<file path="config.mk">
export PLATFORM = asap7
export DESIGN_NAME = sub_arbiter_flat
export DESIGN_NICKNAME = d
export VERILOG_FILES = /design/src/rtl/sub_arb_pkg.sv /design/src/rtl/sub_arbiter_if.sv /design/src/rtl/sub_core.sv /design/src/rtl/sub_arbiter.sv /design/src/flat_wrapper.sv
export SDC_FILE = /design/constraint.sdc
export NUM_CORES = 1
export LEC_CHECK = 0
export BUFFER_PORTS_ARGS = -buffer_cell BUFx4_ASAP7_75t_R
export CAP_MARGIN = 20
export CORE_AREA = 1 1 9 9.2
export CORNER = BC
export CTS_BUF_LIST = BUFx4_ASAP7_75t_R
export DETAILED_ROUTE_END_ITERATION = 7
export DIE_AREA = 0 0 10 10.2
export PLACE_DENSITY = 0.65
export SYNTH_ARGS = -nofsm -noshare
export SYNTH_HDL_FRONTEND = slang
export SYNTH_HIERARCHICAL = 1
export SYNTH_MINIMUM_KEEP_SIZE = 0
export SYNTH_SLANG_ARGS = --single-unit
</file>
<file path="constraint.sdc">
# times in ps, capacitances in fF
create_clock -name clk -period 540 [get_ports clk]
set_input_delay 0 -clock clk [delete_from_list [all_inputs] [get_ports clk]]
set_output_delay 0 -clock clk [all_outputs]
set_load 1 [all_outputs]
</file>
<file path="src/rtl/sub_arb_pkg.sv">
// -----------------------------------------------------------------------------
// sub_arb_pkg
// Shared definitions for the round-robin subtractor arbiter cluster.
//   state_t    : sequencer states (IDLE, CALC, RESP)
//   N_REQ_DEF  : default number of requesters
//   W_DEF      : default operand/result width
//   id_w()     : width of a requester index, clog2(N_REQ) with a floor of 1
// -----------------------------------------------------------------------------
package sub_arb_pkg;

    localparam int N_REQ_DEF = 4;
    localparam int W_DEF     = 5;

    typedef enum logic [1:0] {
        IDLE = 2'd0,
        CALC = 2'd1,
        RESP = 2'd2
    } state_t;

    // A single requester still needs a one-bit id field.
    function automatic int id_w(input int n);
        return (n <= 1) ? 1 : $clog2(n);
    endfunction

endpackage

</file>
<file path="src/rtl/sub_arbiter_if.sv">
// -----------------------------------------------------------------------------
// sub_arbiter_if
// Bundles the requester-side handshake and the shared response bus.
//   req       : per-requester request level        (master -> slave)
//   a_in/b_in : packed operands, requester i at [i*W +: W] (master -> slave)
//   gnt       : one-hot grant pulse                (slave -> master)
//   D/Cout    : registered difference and carry    (slave -> master)
//   rsp_valid : response strobe                    (slave -> master)
//   rsp_id    : owner of the response              (slave -> master)
//   busy      : sequencer not idle                 (slave -> master)
// Modports: master = requester cluster, slave = arbiter.
// -----------------------------------------------------------------------------
interface sub_arbiter_if
    import sub_arb_pkg::*;
#(
    parameter int N_REQ = N_REQ_DEF,
    parameter int W     = W_DEF
);
    localparam int ID_W = id_w(N_REQ);

    logic [N_REQ-1:0]   req;
    logic [N_REQ*W-1:0] a_in;
    logic [N_REQ*W-1:0] b_in;
    logic [N_REQ-1:0]   gnt;
    logic [W-1:0]       D;
    logic               Cout;
    logic               rsp_valid;
    logic [ID_W-1:0]    rsp_id;
    logic               busy;

    modport master (
        output req, a_in, b_in,
        input  gnt, D, Cout, rsp_valid, rsp_id, busy
    );

    modport slave (
        input  req, a_in, b_in,
        output gnt, D, Cout, rsp_valid, rsp_id, busy
    );

endinterface

</file>
<file path="src/rtl/sub_core.sv">
// -----------------------------------------------------------------------------
// sub_core
// Combinational W-bit subtractor: a ripple of full adders computing
// a + ~b + 1.
//   a, b : operands (minuend, subtrahend)
//   d    : difference modulo 2^W
//   cout : carry out of the top bit; 1 means no borrow (a >= b)
// -----------------------------------------------------------------------------
module sub_core #(
    parameter int W = 5
) (
    input  logic [W-1:0] a,
    input  logic [W-1:0] b,
    output logic [W-1:0] d,
    output logic         cout
);

    logic [W:0]   carry;
    logic [W-1:0] b_inv;

    // The +1 of the two's-complement negation enters as the carry-in.
    assign carry[0] = 1'b1;
    assign b_inv    = ~b;

    for (genvar i = 0; i < W; i++) begin : g_fa
        assign d[i]       = a[i] ^ b_inv[i] ^ carry[i];
        assign carry[i+1] = (a[i] & b_inv[i]) | (carry[i] & (a[i] ^ b_inv[i]));
    end

    assign cout = carry[W];

endmodule

</file>
<file path="src/rtl/sub_arbiter.sv">
// -----------------------------------------------------------------------------
// sub_arbiter
// Round-robin arbiter and sequencer sharing one sub_core among N_REQ
// requesters. Each operation takes IDLE -> CALC -> RESP (3 cycles).
//   clk   : rising-edge clock
//   rst_n : asynchronous active-low reset
//   bus   : sub_arbiter_if.slave (req, a_in, b_in in; gnt, D, Cout,
//           rsp_valid, rsp_id, busy out)
// Build option SUB_ARB_SAT_EN: when defined, a borrowing subtraction
// (Cout=0) returns D=0 instead of the wrapped result; Cout is unchanged.
// -----------------------------------------------------------------------------
module sub_arbiter
    import sub_arb_pkg::*;
#(
    parameter int N_REQ = N_REQ_DEF,
    parameter int W     = W_DEF
) (
    input  logic            clk,
    input  logic            rst_n,
    sub_arbiter_if.slave    bus
);

    localparam int ID_W = id_w(N_REQ);

    state_t            state;
    state_t            state_next;
    logic              load;
    logic [ID_W-1:0]   ptr;
    logic [ID_W-1:0]   id_q;
    logic [ID_W-1:0]   win;
    logic              found;
    logic [W-1:0]      op_a;
    logic [W-1:0]      op_b;
    logic [N_REQ-1:0]  gnt_q;
    logic [W-1:0]      d_q;
    logic              cout_q;
    logic              rsp_valid_q;
    logic [ID_W-1:0]   rsp_id_q;
    logic [W-1:0]      core_d;
    logic              core_cout;
    logic [W-1:0]      d_next;

    sub_core #(.W(W)) u_core (
        .a    (op_a),
        .b    (op_b),
        .d    (core_d),
        .cout (core_cout)
    );

`ifdef SUB_ARB_SAT_EN
    assign d_next = core_cout ? core_d : '0;
`else
    assign d_next = core_d;
`endif

    // Round-robin search: first asserted request at or above ptr, wrapping.
    always_comb begin
        found = 1'b0;
        win   = '0;
        for (int k = 0; k < N_REQ; k++) begin
            if (!found && bus.req[(int'(ptr) + k) % N_REQ]) begin
                found = 1'b1;
                win   = ID_W'((int'(ptr) + k) % N_REQ);
            end
        end
    end

    always_ff @(posedge clk or negedge rst_n) begin
        if (!rst_n) begin
            state <= IDLE;
        end else begin
            state <= state_next;
        end
    end

    // Requests are only looked at in IDLE; CALC and RESP always advance.
    always_comb begin
        state_next = state;
        load       = 1'b0;
        case (state)
            IDLE: begin
                if (found) begin
                    state_next = CALC;
                    load       = 1'b1;
                end
            end
            CALC:    state_next = RESP;
            RESP:    state_next = IDLE;
            default: state_next = IDLE;
        endcase
    end

    // Operand capture, grant pulse, result registers and pointer update.
    // The pointer moves past the served requester only once its response
    // is out, so a reset during CALC leaves no trace of the operation.
    always_ff @(posedge clk or negedge rst_n) begin
        if (!rst_n) begin
            ptr         <= '0;
            id_q        <= '0;
            op_a        <= '0;
            op_b        <= '0;
            gnt_q       <= '0;
            d_q         <= '0;
            cout_q      <= 1'b0;
            rsp_valid_q <= 1'b0;
            rsp_id_q    <= '0;
        end else begin
            gnt_q       <= '0;
            rsp_valid_q <= 1'b0;
            if (load) begin
                op_a  <= bus.a_in[int'(win)*W +: W];
                op_b  <= bus.b_in[int'(win)*W +: W];
                id_q  <= win;
                gnt_q <= N_REQ'(1) << win;
            end
            if (state == CALC) begin
                d_q         <= d_next;
                cout_q      <= core_cout;
                rsp_valid_q <= 1'b1;
                rsp_id_q    <= id_q;
            end
            if (state == RESP) begin
                ptr <= (int'(id_q) == N_REQ - 1) ? '0 : id_q + 1'b1;
            end
        end
    end

    assign bus.gnt       = gnt_q;
    assign bus.D         = d_q;
    assign bus.Cout      = cout_q;
    assign bus.rsp_valid = rsp_valid_q;
    assign bus.rsp_id    = rsp_id_q;
    assign bus.busy      = (state != IDLE);

endmodule

</file>
<file path="src/flat_wrapper.sv">
// flat-port wrapper written by rule: the top's interface ports become plain ports
module sub_arbiter_flat import sub_arb_pkg::*;
#(
    parameter int N_REQ = N_REQ_DEF,
    parameter int W     = W_DEF
)
  (clk, rst_n, bus_req, bus_a_in, bus_b_in, bus_gnt, bus_D, bus_Cout, bus_rsp_valid, bus_rsp_id, bus_busy);
  sub_arbiter_if #(.N_REQ(N_REQ), .W(W)) bus_i ();
  input  logic clk;
  input  logic rst_n;
  input wire logic [$bits(bus_i.req)-1:0] bus_req;
  input wire logic [$bits(bus_i.a_in)-1:0] bus_a_in;
  input wire logic [$bits(bus_i.b_in)-1:0] bus_b_in;
  output wire logic [$bits(bus_i.gnt)-1:0] bus_gnt;
  output wire logic [$bits(bus_i.D)-1:0] bus_D;
  output wire logic [$bits(bus_i.Cout)-1:0] bus_Cout;
  output wire logic [$bits(bus_i.rsp_valid)-1:0] bus_rsp_valid;
  output wire logic [$bits(bus_i.rsp_id)-1:0] bus_rsp_id;
  output wire logic [$bits(bus_i.busy)-1:0] bus_busy;
  assign bus_i.req = bus_req;
  assign bus_i.a_in = bus_a_in;
  assign bus_i.b_in = bus_b_in;
  assign bus_gnt = bus_i.gnt;
  assign bus_D = bus_i.D;
  assign bus_Cout = bus_i.Cout;
  assign bus_rsp_valid = bus_i.rsp_valid;
  assign bus_rsp_id = bus_i.rsp_id;
  assign bus_busy = bus_i.busy;
  sub_arbiter #(.N_REQ(N_REQ), .W(W)) u_core (.clk(clk), .rst_n(rst_n), .bus(bus_i));
endmodule
</file>
<file path="asap7_excerpts/config.mk">
# From asap7/config.mk (excerpt)
# A value set with ?= is a default, which the design's own settings replace.
export DONT_USE_CELLS          = *x1p*_ASAP7* *xp*_ASAP7*
export DONT_USE_CELLS          += SDF* ICG*
export IO_PLACER_H             ?= M4
export IO_PLACER_V             ?= M5
export PLACE_DENSITY ?= 0.60
export MIN_ROUTING_LAYER       ?= M2
export MIN_CLK_ROUTING_LAYER   ?= M4
export MAX_ROUTING_LAYER       ?= M7
</file>
<file path="asap7_excerpts/tech.lef">
# From asap7/lef/asap7_tech_1x_201209.lef (excerpt)
LAYER M1
  TYPE ROUTING ;
  DIRECTION VERTICAL ;
  PITCH 0.036 ;
  WIDTH 0.018 ;
END M1
LAYER M2
  TYPE ROUTING ;
  DIRECTION HORIZONTAL ;
  WIDTH 0.018 ;
  PITCH 0.045 0.036 ;
END M2
LAYER M3
  TYPE ROUTING ;
  DIRECTION VERTICAL ;
  PITCH 0.036 ;
  WIDTH 0.018 ;
END M3
LAYER M4
  TYPE ROUTING ;
  DIRECTION HORIZONTAL ;
  PITCH 0.048 ;
  WIDTH 0.024 ;
END M4
LAYER M5
  TYPE ROUTING ;
  DIRECTION VERTICAL ;
  PITCH 0.048 ;
  WIDTH 0.024 ;
END M5
LAYER M6
  TYPE ROUTING ;
  DIRECTION HORIZONTAL ;
  PITCH 0.064 ;
  WIDTH 0.032 ;
END M6
LAYER M7
  TYPE ROUTING ;
  DIRECTION VERTICAL ;
  PITCH 0.064 ;
  WIDTH 0.032 ;
  TYPE ROUTING ;
  DIRECTION VERTICAL ;
END M7
# From asap7/lef/asap7sc7p5t_28_R_1x_220121a.lef (excerpt)
SITE asap7sc7p5t
  CLASS CORE ;
  SIZE 0.054 BY 0.270 ;
END asap7sc7p5t
</file>
<file path="asap7_excerpts/setRC.tcl">
# From asap7/setRC.tcl (excerpt)
# kohm/um and fF/um, for estimates until the routed wires are extracted.
set_layer_rc -layer M2 -resistance 4.62311E-02 -capacitance 1.84542E-01
set_layer_rc -layer M3 -resistance 3.63251E-02 -capacitance 1.53955E-01
set_layer_rc -layer M4 -resistance 2.03083E-02 -capacitance 1.89434E-01
set_layer_rc -layer M5 -resistance 1.93005E-02 -capacitance 1.71593E-01
set_layer_rc -layer M6 -resistance 1.18619E-02 -capacitance 1.76146E-01
set_layer_rc -layer M7 -resistance 1.25311E-02 -capacitance 1.47030E-01
set_wire_rc -signal -resistance 3.23151E-02 -capacitance 1.73323E-01
set_wire_rc -clock -resistance 5.13971E-02 -capacitance 1.44549E-01
</file>
<file path="asap7_excerpts/cells.lib">
/* Parts of the Liberty data used for synthesis and timing (excerpt, values as in the source). It
   holds, for a selection of cell families, the type with the most instances after synthesis of the
   first run. Some cells of the worst setup path after layout of the first run are included. Delay
   tables are given for some arcs of that path. Of an arc's conditions, only those that set its
   delay on the path are kept. Units and nominal conditions, the same in each file, are given once.
   Everything else is left out. */
/* asap7/lib/NLDM/asap7sc7p5t_AO_RVT_FF_nldm_211120.lib.gz */
library (asap7sc7p5t_AO_RVT_FF_nldm_211120) {
  delay_model : table_lookup;
  capacitive_load_unit (1,ff);
  leakage_power_unit : "1pW";
  time_unit : "1ps";
  voltage_unit : "1V";
  input_threshold_pct_fall : 50;
  input_threshold_pct_rise : 50;
  nom_temperature : 0;
  nom_voltage : 0.77;
  output_threshold_pct_fall : 50;
  output_threshold_pct_rise : 50;
  slew_lower_threshold_pct_fall : 10;
  slew_lower_threshold_pct_rise : 10;
  slew_upper_threshold_pct_fall : 90;
  slew_upper_threshold_pct_rise : 90;
  operating_conditions (PVT_0P77V_0C) {
    process : 1;
    temperature : 0;
    voltage : 0.77;
  }
  lu_table_template (delay_template_7x7_x1) {
    variable_1 : input_net_transition;
    variable_2 : total_output_net_capacitance;
  }
  cell (AO21x1_ASAP7_75t_R) {
    area : 0.08748;
    leakage_power () {
      value : 82.0151;
    }
    pin (Y) {
      direction : output;
      function : "(A1 * A2) + (B)";
    }
    pin (A1) {
      direction : input;
      capacitance : 0.620008;
    }
    pin (A2) {
      direction : input;
      capacitance : 0.634173;
    }
    pin (B) {
      direction : input;
      capacitance : 0.634463;
    }
  }
  cell (AO221x1_ASAP7_75t_R) {
    area : 0.1458;
    pin (Y) {
      direction : output;
      function : "(A1 * A2) + (B1 * B2) + (C)";
      timing () {
        related_pin : "C";
        timing_sense : positive_unate;
        timing_type : combinational;
        when : "(A1 * !A2 * B1 * !B2)";
        cell_fall (delay_template_7x7_x1) {
          index_1 ("5, 10, 20, 40, 80, 160, 320");
          index_2 ("0.72, 1.44, 2.88, 5.76, 11.52, 23.04, 46.08");
          values ( \
            "20.9785, 23.5442, 27.8095, 35.2134, 48.896, 75.6456, 128.899", \
            "22.1031, 24.6781, 28.9409, 36.3468, 50.0355, 76.7738, 130.036", \
            "24.3661, 26.9338, 31.2034, 38.6154, 52.3054, 79.046, 132.306", \
            "28.2095, 30.8302, 35.1951, 42.6487, 56.3436, 83.0767, 136.345", \
            "34.0068, 36.7538, 41.2167, 48.8218, 62.7163, 89.6263, 142.861", \
            "42.6049, 45.5528, 50.1804, 57.9306, 71.8951, 98.8605, 152.445", \
            "55.3827, 58.6774, 63.7571, 71.9128, 86.1203, 113.055, 166.373" \
          );
        }
      }
    }
    pin (A1) {
      direction : input;
      capacitance : 0.524398;
    }
    pin (A2) {
      direction : input;
      capacitance : 0.490212;
    }
    pin (B1) {
      direction : input;
      capacitance : 0.570435;
    }
    pin (B2) {
      direction : input;
      capacitance : 0.537586;
    }
    pin (C) {
      direction : input;
      capacitance : 0.534412;
    }
  }
}
/* asap7/lib/NLDM/asap7sc7p5t_INVBUF_RVT_FF_nldm_220122.lib.gz */
library (asap7sc7p5t_INVBUF_RVT_FF_nldm_211120) {
  cell (INVx1_ASAP7_75t_R) {
    area : 0.04374;
    leakage_power () {
      value : 32.6162;
    }
    pin (Y) {
      direction : output;
      function : "!A";
    }
    pin (A) {
      direction : input;
      capacitance : 0.683716;
    }
  }
}
/* asap7/lib/NLDM/asap7sc7p5t_OA_RVT_FF_nldm_211120.lib.gz */
library (asap7sc7p5t_OA_RVT_FF_nldm_211120) {
  cell (OA21x2_ASAP7_75t_R) {
    area : 0.10206;
    leakage_power () {
      value : 118.393;
    }
    pin (Y) {
      direction : output;
      function : "(A1 * B) + (A2 * B)";
    }
    pin (A1) {
      direction : input;
      capacitance : 0.618357;
    }
    pin (A2) {
      direction : input;
      capacitance : 0.64849;
    }
    pin (B) {
      direction : input;
      capacitance : 0.636321;
    }
  }
}
/* asap7/lib/NLDM/asap7sc7p5t_SIMPLE_RVT_FF_nldm_211120.lib.gz */
library (asap7sc7p5t_SIMPLE_RVT_FF_nldm_250407) {
  lu_table_template (delay_template_7x7) {
    variable_1 : input_net_transition;
    variable_2 : total_output_net_capacitance;
  }
  cell (AND2x2_ASAP7_75t_R) {
    area : 0.08748;
    cell_leakage_power : 91.3895;
    leakage_power () {
      value : 91.3895;
    }
    pin (Y) {
      direction : output;
      function : "(A * B)";
      timing () {
        related_pin : "A";
        timing_sense : positive_unate;
        timing_type : combinational;
        cell_rise (delay_template_7x7) {
          index_1 ("5, 10, 20, 40, 80, 160, 320");
          index_2 ("1.44, 2.88, 5.76, 11.52, 23.04, 46.08, 92.16");
          values ( \
            "14.6598, 17.17, 21.5001, 29.4075, 44.7369, 75.1888, 135.979", \
            "15.6383, 18.1461, 22.4705, 30.3905, 45.7243, 76.1816, 136.974", \
            "17.3846, 19.9057, 24.2429, 32.1739, 47.51, 77.9639, 138.773", \
            "19.8962, 22.4671, 26.8813, 34.9042, 50.2666, 80.7151, 141.524", \
            "23.2849, 25.939, 30.4172, 38.4643, 53.8928, 84.4278, 145.21", \
            "27.1954, 30.0272, 34.6335, 42.7842, 58.2199, 88.7112, 149.591", \
            "30.6448, 33.8535, 38.8418, 47.1981, 62.8445, 93.355, 154.276" \
          );
        }
      }
    }
    pin (A) {
      direction : input;
      capacitance : 0.565527;
    }
    pin (B) {
      direction : input;
      capacitance : 0.577011;
    }
  }
}
/* asap7/lib/NLDM/asap7sc7p5t_SEQ_RVT_FF_nldm_220123.lib */
library (asap7sc7p5t_SEQ_RVT_FF_nldm_220123) {
  lu_table_template (delay_template_7x7) {
    variable_1 : input_net_transition;
    variable_2 : total_output_net_capacitance;
  }
  cell (DFFASRHQNx1_ASAP7_75t_R) {
    area : 0.37908;
    leakage_power () {
      value : 190.671;
    }
    pin (QN) {
      direction : output;
      function : "IQN";
      timing () {
        related_pin : "CLK";
        timing_sense : non_unate;
        timing_type : rising_edge;
        cell_fall (delay_template_7x7) {
          index_1 ("5, 10, 20, 40, 80, 160, 320");
          index_2 ("0.72, 1.44, 2.88, 5.76, 11.52, 23.04, 46.08");
          values ( \
            "36.5224, 40.4407, 46.7566, 56.3899, 71.9257, 99.6584, 153.253", \
            "38.0546, 41.9779, 48.2945, 57.9249, 73.4601, 101.169, 154.744", \
            "40.8568, 44.7739, 51.0991, 60.73, 76.2625, 103.966, 157.508", \
            "45.0069, 48.9207, 55.2367, 64.8754, 80.4174, 108.155, 161.747", \
            "50.5199, 54.4289, 60.7485, 70.3828, 85.9414, 113.695, 167.257", \
            "57.7569, 61.6462, 67.9493, 77.5765, 93.1119, 120.851, 174.49", \
            "66.8251, 70.6945, 76.9778, 86.5942, 102.135, 129.85, 183.41" \
          );
        }
      }
    }
    pin (CLK) {
      direction : input;
      capacitance : 0.503152;
    }
    pin (D) {
      direction : input;
      capacitance : 0.623429;
    }
    pin (RESETN) {
      direction : input;
      capacitance : 0.802909;
    }
    pin (SETN) {
      direction : input;
      capacitance : 1.16446;
    }
    ff (IQN,IQNN) {
      clear : "!SETN";
      clocked_on : "CLK";
      next_state : "!D";
      preset : "!RESETN";
    }
  }
}
</file>
Word level (Yosys, flattened, before mapping)
Index checks and enable logic that the tools add are counted.
{"block": "word_totals", "in_bits": 46, "output_inout_bits": 14, "ff_bits": 29}
{"block": "op_classes", "n_lt_le_gt_ge": 4, "reduce_logical": 11, "bitwise_logic": 28, "n_mux": 26, "n_shift": 3, "n_addsub": 4, "eq_ne": 4, "mul": 1}
{"cell": "variable part select 20 x 32 -> 5 bit", "n": 2}
{"cell": "two-way mux 1 bit", "n": 14}
{"cell": "< comparator 3 x 4 -> 1 bit (second input constant)", "n": 3}
{"cell": "two-way mux 2 bit", "n": 6}
{"cell": "AND 1 bit", "n": 9}
{"cell": "XOR 1 bit", "n": 9}
{"cell": "binary-select mux 1 bit (select 2 bit)", "n": 4}
{"cell": "OR reduction 2 bit", "n": 3}
{"cell": "multiplier 2 x 3 -> 5 bit (second input constant)", "n": 1}
{"cell": "NOT 5 bit", "n": 1}
{"cell": "OR 1 bit", "n": 5}
{"cell": "adder 2 x 1 -> 2 bit (second input constant)", "n": 2}
{"cell": "adder 2 bit (second input constant)", "n": 2}
{"cell": "equality test 2 x 1 -> 1 bit (second input constant)", "n": 2}
{"cell": "two-way mux 4 bit", "n": 1}
{"cell": "case mux 2 bit (2 select lines)", "n": 1}
{"cell": "left shift 1 x 2 -> 4 bit (first input constant)", "n": 1}
{"cell": "AND 1 bit (first input constant)", "n": 3}
{"cell": "logical AND 1 bit", "n": 3}
{"cell": "zero test 1 bit", "n": 3}
{"cell": "< comparator 2 x 3 -> 1 bit (second input constant)", "n": 1}
{"cell": "equality test 2 bit (second input constant)", "n": 1}
{"cell": "zero test 2 bit", "n": 1}
{"cell": "inequality test 2 x 1 -> 1 bit (second input constant)", "n": 1}
{"cell": "2 further kinds", "n": 2}

Depth between registers and ports, before layout
Gate-level depths: netlist of the first run.
{"block": "logic_depth", "ltp_word": 17, "ltp_mapped": 12, "ltp_nobuf": 12}

Hierarchy
The synthesis of the first run kept the hierarchy.
{"mod": "sub_arbiter", "cells_each": 177, "area_per_inst_um2": 23.809, "instances": 1, "seq_area_each_um2": 10.993}
{"mod": "sub_core", "cells_each": 14, "area_per_inst_um2": 1.487, "instances": 1, "seq_area_each_um2": 0.000}

Least setup slack after synthesis of the first run
No wires, ideal clock.
{"block": "synth_path", "path_type": "reg-to-reg", "from": "reg u_core.op_a[0]", "to": "reg u_core.d_q[4], in the netlist u_core/bus.D[4]", "path_slack_ps": 315.8, "path_stages_with_launch": 13, "arrival_ps": 209.4, "required_time_ps": 525.2, "path_cell_list": "DFFASRHQNx1 > INVx1 > INVx1 > AND2x4 > FAx1 > INVx1 > FAx1 > INVx1 > FAx1 > INVx1 > FAx1 > AND3x1 > AO21x1"}
{"block": "synth_between", "elab_chain_len": 9}
{"element": "start: declaration", "line": "sub_arbiter.sv:32", "rtl": "logic [W-1:0] op_a;"}
{"element": "start signal: assignment", "line": "sub_arbiter.sv:111", "rtl": "op_a <= bus.a_in[int'(win)*W +: W];"}
{"element": "AND 1 bit / XOR 1 bit (equally long branches)", "line": "sub_core.sv:27", "rtl": "assign carry[i+1] = (a[i] & b_inv[i]) | (carry[i] & (a[i] ^ b_inv[i]));"}
{"element": "OR 1 bit *", "line": "sub_core.sv:27"}
{"element": "AND 1 bit *", "line": "sub_core.sv:27"}
{"element": "OR 1 bit *", "line": "sub_core.sv:27"}
{"element": "AND 1 bit *", "line": "sub_core.sv:27"}
{"element": "OR 1 bit *", "line": "sub_core.sv:27"}
{"element": "AND 1 bit *", "line": "sub_core.sv:27"}
{"element": "OR 1 bit *", "line": "sub_core.sv:27"}
{"element": "XOR 1 bit *", "line": "sub_core.sv:26", "rtl": "assign d[i] = a[i] ^ b_inv[i] ^ carry[i];"}
{"element": "named net u_core.core_d[4]", "line": "sub_arbiter.sv:39", "rtl": "logic [W-1:0] core_d;"}
{"element": "end signal: assignment", "line": "sub_arbiter.sv:117", "rtl": "d_q <= d_next;"}
{"element": "end: declaration", "line": "sub_arbiter.sv:35", "rtl": "logic [W-1:0] d_q;"}
The timed path passes the listed nets; every way through them passes the cells marked *.
A chain may end at the register's enable or synchronous reset.

Final worst setup path of the first run
{"block": "layout_path", "from": "reg u_core.ptr[1]", "to": "reg u_core.op_b[4]"}
{"block": "layout_between", "elab_chain_len": 14}
{"element": "start: declaration", "line": "sub_arbiter.sv:28", "rtl": "logic [ID_W-1:0] ptr;"}
{"element": "start signal: assignment", "line": "sub_arbiter.sv:123", "rtl": "ptr <= (int'(id_q) == N_REQ - 1) ? '0 : id_q + 1'b1;"}
{"element": "adder 2 x 1 -> 2 bit / binary-select mux 1 bit (select 2 bit) (equally long branches)", "line": "sub_arbiter.sv:61, sub_arbiter.sv:63"}
{"element": "binary-select mux 1 bit (select 2 bit) / two-way mux 1 bit (equally long branches)", "line": "sub_arbiter.sv:61", "rtl": "if (!found && bus.req[(int'(ptr) + k) % N_REQ]) begin"}
{"element": "two-way mux 1 bit (implied by the code)", "line": "sub_arbiter.sv:61"}
{"element": "two-way mux 1 bit (implied by the code) / zero test 1 bit (equally long branches)", "line": "sub_arbiter.sv:61"}
{"element": "logical AND 1 bit", "line": "sub_arbiter.sv:61"}
{"element": "two-way mux 1 bit", "line": "sub_arbiter.sv:61"}
{"element": "zero test 1 bit", "line": "sub_arbiter.sv:61"}
{"element": "logical AND 1 bit", "line": "sub_arbiter.sv:61"}
{"element": "two-way mux 1 bit", "line": "sub_arbiter.sv:61"}
{"element": "zero test 1 bit", "line": "sub_arbiter.sv:61"}
{"element": "logical AND 1 bit", "line": "sub_arbiter.sv:61"}
{"element": "two-way mux 2 bit / two-way mux 1 bit (equally long branches)", "line": "sub_arbiter.sv:61"}
{"element": "multiplier 2 x 3 -> 5 bit / two-way mux 1 bit (equally long branches)", "line": "sub_arbiter.sv:112, sub_arbiter.sv:82"}
{"element": "variable part select 20 x 32 -> 5 bit / two-way mux 1 bit (equally long branches)", "line": "sub_arbiter.sv:112, sub_arbiter.sv:80"}
{"element": "end signal: assignment", "line": "sub_arbiter.sv:112", "rtl": "op_b <= bus.b_in[int'(win)*W +: W];"}
{"element": "end: declaration", "line": "sub_arbiter.sv:33", "rtl": "logic [W-1:0] op_b;"}
Parallel ways exist; a longest one is shown, timed or not. The select of a mux whose other input is x is not followed.

Cells and area after synthesis of the first run, for the excerpt's cell types
{"cell": "INVx1", "n": 40, "total_area_um2": 1.750}
{"cell": "AND2x2", "n": 35, "total_area_um2": 3.062}
{"cell": "DFFASRHQNx1", "n": 29, "total_area_um2": 10.993}
{"cell": "AO21x1", "n": 20, "total_area_um2": 1.750}
{"cell": "OA21x2", "n": 17, "total_area_um2": 1.735}
{"cell": "AO221x1", "n": 10, "total_area_um2": 1.458}
{"cell": "types not in the excerpt (20)", "n": 40, "total_area_um2": 4.549}
{"cell": "total", "n": 191, "total_area_um2": 25.296}

Cell delays on the worst setup path of the routed design of the first run
With extracted wires. A load is pins plus wire; the timer also models wire resistance, so a delay can differ from the table's value at that load.
{"block": "layout_path_start", "path_type": "reg-to-reg", "launch_clk_at_ps": 39.5}
{"cell": "DFFASRHQNx1", "arc": "CLK to QN", "edges": "rise to fall", "wire_delay_in_ps": 0.0, "input_slew_ps": 13.9, "load_cap_fF": 2.52, "cell_delay_ps": 47.7}
{"cell": "INVx1", "arc": "A to Y", "edges": "fall to rise", "wire_delay_in_ps": 0.2, "input_slew_ps": 25.4, "load_cap_fF": 2.88, "cell_delay_ps": 17.4}
{"cell": "AND2x2", "arc": "A to Y", "edges": "rise to rise", "wire_delay_in_ps": 0.2, "input_slew_ps": 23.0, "load_cap_fF": 1.52, "cell_delay_ps": 17.9}
{"cell": "AOI221x1", "arc": "A2 to Y", "edges": "rise to fall", "wire_delay_in_ps": 0.1, "input_slew_ps": 8.8, "load_cap_fF": 16.41, "cell_delay_ps": 74.9}
{"cell": "AND2x2", "arc": "B to Y", "edges": "fall to fall", "wire_delay_in_ps": 3.5, "input_slew_ps": 163.1, "load_cap_fF": 0.64, "cell_delay_ps": 38.8}
{"cell": "OA21x2", "arc": "A1 to Y", "edges": "fall to fall", "wire_delay_in_ps": 0.0, "input_slew_ps": 10.1, "load_cap_fF": 0.99, "cell_delay_ps": 17.3}
{"cell": "AO221x1", "arc": "C to Y", "edges": "fall to fall", "wire_delay_in_ps": 0.1, "input_slew_ps": 6.9, "load_cap_fF": 0.67, "cell_delay_ps": 21.2}
{"block": "layout_capture", "arrival_ps": 278.9, "required_time_ps": 575.2, "path_slack_ps": 296.3}

==> results.ini, run 1 <==
[power]
clock_power_share_pct=11.0
irDropWorstVdd_v=0.00310
combPwrFrac_pct=57.7
swShare_pct=36.2
seqPwrFrac_pct=31.3
p_switching_uw=183
cellLeakagePower_nw=18.5
powerDensity_mw_per_mm2=14300
p_int_uw=322

[die]
pin_count=60
die_h_um=10.2
start_util_pct=39.3
die_width_um=10
fp-row-count=30
core_region_area_um2=64.3
dieArea_um2=102

[critical_path]
r2r_cells=6
r2r_setup_slack_ps=296
critPathMaxFanout=23
crit_path_start_kind=flip-flop
end_kind=flip-flop
criticalPathCategory=reg2reg
rr_startpoint=u_core/ptr[1]
arrival_ps=279
startpoint=u_core/ptr[1]
crit_required_ps=575

[finish]
drive_gt1_share_pct=47.6
nets=339
num_antenna_cells=0
final_util_pct=54.8
syn_to_final_growth_pct=39.2

[clock_network]
cts_tree=done
cts_root_buffer=BUFx4
cts_buffer_depth=2
cts-htree-levels=2
cts_resized=0
clock_latency_ps=40
ctsHoldBuffers=12
cts_sinks=29
cts_buffers=5
post-cts-setup-buffers=0
clk_pin_slew_ps=14

[synth]
ys.flop_type=DFFASRHQNx1
ys_seq_area_share_pct=43.5
ys_seq_elements=29
ys_types=26
syn_area_um2=25.3
synth-async-reset-ratio_pct=100
avgSynthCellArea_um2=0.132
netlist.area_leader.share_pct=43.5
yosys.area.top_type=DFFASRHQNx1
synthTopCellsByArea=DFFASRHQNx1 (43%), AND2x2 (12%), AO21x1 (6.9%)
syn-instance-count=191
yosysWarnings=34

[global_route]
track_usage_pct=6.17
grt_pass1_vias=1959
grt_pass1_wl_um=804
grt.overflow.total=0
grt_max_degree=30

[sta]
setup_viol=0
drv_slew=0
slew_headroom_pct=49.0
clock_skew_ps=2.29
whs_ps=0.759
fin_crit_ps=244
rsz0062_at_grt=no
hold_violations=0
setup_tns_ps=0
fin_crit_sh_pct=45.1
fmaxAchievable_ghz=4.10
worst_pin_slew_ps=163

[detailed_routing]
dr_wl_m3_um=219
drc=0
dr.pass1.iters=4
num_vias=1913
ant_nets=0
dr.first_iter.drc_count=16
wl_m4_um=62
vias_per_cell=5.47
wl_per_cell_um=1.37
m2Wirelength_um=166
wl_um=479

[placed_design]
portBuffers=59
place_congestion=0.494
dp_hpwl_um=382

[job]
drv_cap=0

[worst_hold_path]
hold_class=in2async

[outcome]
run_status=completed

cells in the final DEF, fill, tap and decap left out, types with 5 or more instances in the layout:
master / count
NAND2x1: 5
DFFASRHQNx1: 29
BUFx2: 12
OA21x2: 17
AND2x2: 35
TIEHIx1: 29
INVx1: 40
BUFx4: 65
AND3x1: 7
AO21x1: 20
AO221x1: 10
cells by family (layout without fill, tap and decap cells):
family,count (synthesis),after routing,share of synthesized area (%)
compound gates,52,52,22.5
other cells,1,29,0.173
fa+ha+maj,4,4,3.23
xor+xnor,2,2,1.33
simple gates,54,54,19.5
buf+inv,49,120,9.86
flops,29,29,43.5
through the flow:
stage / cells / power, mW / setup slack [ps] / area, µm²
finish: 350 / 0.505 / 296 / 35.2
global route: 350 / 0.525 / 282 / 35.2
CTS: 350 / 0.508 / 295 / 35.2
detailed placement: 330 / 0.452 / 297 / 33.6
global placement: 330 / 0.450 / 301 / 33.6
floorplan: 219 / 0.395 / 316 / 26.5
layer usage:
| layer | part of all wire [%] | up-vias | track usage, % |
|---|---|---|---|
| M7 | 0 | - | 0 |
| M6 | 0 | 0 | 0 |
| M5 | 6.5 | 0 | 2.87 |
| M4 | 13 | 38 | 3.29 |
| M3 | 46 | 110 | 12.2 |
| M2 | 35 | 996 | 12.0 |
| M1 | - | 769 | - |
critical path, stage by stage, from the launching register on:
cell and delay [ps]:
DFFASRHQNx1 48, INVx1 17, AND2x2 18, AOI221x1 75, AND2x2 39, OA21x2 17, AO221x1 21
registers in the layout (all words and copies together) (netlist names):
signal and flops:
u_core/id_q 2, u_core/bus.rsp_valid 1, u_core/state 2, u_core/bus.D 5
u_core/op_b 5, u_core/bus.gnt 4, u_core/bus.rsp_id 2, u_core/op_a 5
u_core/ptr 2, u_core/bus.Cout 1
power by group through the flow:
| stage | sequential, mW | clock [mW] | combinational, mW |
|---|---|---|---|
| after floorplan | 0.151 | 0 | 0.244 |
| final | 0.158 | 0.0556 | 0.291 |
| after global routing | 0.160 | 0.0582 | 0.308 |
| after CTS | 0.158 | 0.0559 | 0.294 |
| after detailed placement | 0.160 | 0 | 0.292 |
| after global placement | 0.160 | 0 | 0.290 |
synth_stat cells (2+ instances only):
| library cell | count |
|---|---|
| INVx1 | 40 |
| AND2x2 | 35 |
| DFFASRHQNx1 | 29 |
| AO21x1 | 20 |
| OA21x2 | 17 |
| AO221x1 | 10 |
| AND3x1 | 7 |
| BUFx2 | 5 |
| NAND2x1 | 5 |
| FAx1 | 4 |
| AND2x4 | 2 |
| BUFx3 | 2 |
| NOR2x1 | 2 |
final timing paths:
| kind | to |
|---|---|
| worst min-delay path | u_core/bus.D[4] |
| min in group clk | u_core/op_b[0] |
| worst max register to register | u_core/op_b[4] |
| worst min register to register | u_core/bus.D[0] |
| max in group asynchronous | u_core/op_b[0] |
| worst max-delay path | u_core/op_b[4] |
area by class of cell:
cell class | count | area [µm²]
Timing Repair Buffer | 71 | 6.90
Sequential cell | 29 | 11.0
Tap cell | 60 | 1.75
Clock inverter | 2 | 0.117
Tie cell | 29 | 1.27
Multi-Input combinational cell | 112 | 11.8
Inverter | 41 | 1.81
Fill cell | 371 | 29.1
Clock buffer | 6 | 0.612
Power figures use the tool's default switching activity.
==> inputs of run 2 (changes only) <==
--- a/config.mk
+++ b/config.mk
@@ -12,7 +12,7 @@
 export CTS_BUF_LIST = BUFx4_ASAP7_75t_R
 export DETAILED_ROUTE_END_ITERATION = 7
 export DIE_AREA = 0 0 10 10.2
-export PLACE_DENSITY = 0.65
+export PLACE_DENSITY = 0.68
 export SYNTH_ARGS = -nofsm -noshare
 export SYNTH_HDL_FRONTEND = slang
 export SYNTH_HIERARCHICAL = 1
==> constraint.sdc (replaced) <==
# times in ps, capacitances in fF
create_clock -name clk -period 220 [get_ports clk]
set_input_delay 0 -clock clk [delete_from_list [all_inputs] [get_ports clk]]
set_output_delay 0 -clock clk [all_outputs]
set_load 1 [all_outputs]
==> results.ini, run 2 (same netlist as run 1, synthesis figures left out) <==
[critical_path]
end_kind=flip-flop
critPathMaxFanout=2
rr_startpoint=u_core/op_a[0]
r2r-end=u_core/bus.D[4]
r2r_cells=12
r2r_setup_slack_ps=-6
criticalPathCategory=reg2reg
crit_required_ps=247
arrival_ps=253
crit_path_start_kind=flip-flop

[clock_network]
cts_buffers=5
cts_tree=done
cts-htree-levels=2
cts_sinks=29
clk_pin_slew_ps=15
cts_buffer_depth=2
clock_latency_ps=40
cts_root_buffer=BUFx4

[sta]
setup_tns_ps=-5.54
fin_crit_sh_pct=103
clock_skew_ps=2.05
slew_headroom_pct=72.0
fin_crit_ps=226
rsz0062_at_grt=yes
hold_violations=0
drv_slew=0
fmaxAchievable_ghz=4.43
worst_pin_slew_ps=89.6
setup_viol=1
worst_slack_ps=-5.54

[finish]
final_area_um2=35.9
nets=347
stdcell_count=358
syn_to_final_growth_pct=42.1
nFillCells=366
layout_commonest_cell=BUFx4
num_antenna_cells=0
drive_gt1_share_pct=49.7
final_cell_mix=BUFx4 (65), INVx1 (38), AND2x2 (35)

[detailed_routing]
ant_nets=0
drc=0
vias_per_cell=5.46
num_vias=1953
wl_um=474
dr.first_iter.drc_count=33
wl_per_cell_um=1.32
dr.pass1.iters=2

[placed_design]
placed_area_um2=34.1
place_congestion=0.500
dp.cells=336
dp_hpwl_um=384
portBuffers=59

[die]
dieArea_um2=102
core_region_area_um2=64.3
fp-row-count=30
pin_count=60
start_util_pct=39.3
die_width_um=10
die_h_um=10.2

[global_route]
gr-usage-m4_pct=3.49
grt.overflow.total=0
grt_busiest_layer=M2
m2_usage_pct=12.1
track_usage_pct=6.07
grt_pass1_wl_um=786
grt_pass1_vias=1846
grt_max_degree=30
use_m3_pct=11.0

[power]
powerDensity_mw_per_mm2=35300
cellLeakagePower_nw=19.1
finalPower_mw=1.27
irDropWorstVdd_v=0.00836

[worst_hold_path]
hold_depth=4
hold_end=u_core/op_b[4]
hold_class=in2reg
worstHoldStart=bus_b_in[4]

[outcome]
run_status=complete, but fails checks
failed_checks=negative setup slack

[job]
drv_cap=0

==> run 2: layer usage <==
| layer | up-vias | routed length (µm) | share of wire [%] |
|---|---|---|---|
| M2 | 1004 | 162 | 34 |
| M7 | - | 0 | 0 |
| M5 | 0 | 41 | 8.6 |
| M6 | 0 | 0 | 0 |
| M3 | 127 | 209 | 44 |
| M1 | 785 | - | - |
| M4 | 37 | 61 | 13 |
==> run 2: power by group <==
part | switching (mW) | total [mW] | internal [mW] | leakage [nW]
Sequential | 0.0438 | 0.375 | 0.331 | 3.32
Clock | 0.0690 | 0.138 | 0.0686 | 0.538
Combinational | 0.343 | 0.758 | 0.415 | 15.2
Total | 0.456 | 1.27 | 0.815 | 19.1
==> run 2: critical path, cell delays in order, from the launching register on <==
cell and delay [ps]:
DFFASRHQNx1 43, INVx2 10, INVx2 5, AND2x4 13
FAx1 14, INVx1 12, FAx1 16, INVx1 12
FAx1 16, INVx1 12, FAx1 29, AND3x1 19
AO21x1 12
==> run 2: how the worst max path moves through the flow <==
stage,to,startpoint,depth (start not counted)
finish,u_core/bus.D[4],u_core/op_a[0],12
global route,u_core/bus.D[4],u_core/op_a[0],12
CTS,u_core/bus.D[4],u_core/op_a[0],12
detailed placement,u_core/bus.D[4],u_core/op_a[0],12
global placement,u_core/bus.D[4],u_core/op_a[0],12
floorplan,u_core/bus.D[4],u_core/op_a[0],12
==> run 2: stage by stage <==
| step | hold slack, ps | util, % | setup slack [ps] |
|---|---|---|---|
| CTS | 1.20 | 55.6 | -6.94 |
| detailed placement | 10.9 | 53.1 | -6.83 |
| global placement | 10.5 | 53.1 | -1.40 |
| finish | 4.80 | 55.9 | -5.54 |
| global route | 4.06 | 55.9 | -16.1 |
| floorplan | -16.9 | - | -2.55 |
==> run 2: layout make-up <==
| type | instances | area, µm² | area share [%] |
|---|---|---|---|
| well taps | 60 | 1.75 | 4.87 |
| multi-input cells | 112 | 11.8 | 32.7 |
| inverters | 41 | 1.84 | 5.11 |
| clock inverters | 2 | 0.131 | 0.365 |
| clock buffers | 6 | 0.612 | 1.70 |
| flip-flops and latches | 29 | 11.0 | 30.6 |
| repair buffers | 79 | 7.58 | 21.1 |
| tie cells | 29 | 1.27 | 3.53 |
==> run 2: what timing repair did <==
action | 4_1_cts | 5_1_grt
hold endpoints to repair | 39 | 1
hold buffers | 12 | 1
setup buffers | 0 | 1
gates resized for setup | 1 | 0
endpoints found under the setup margin | 1 | 2
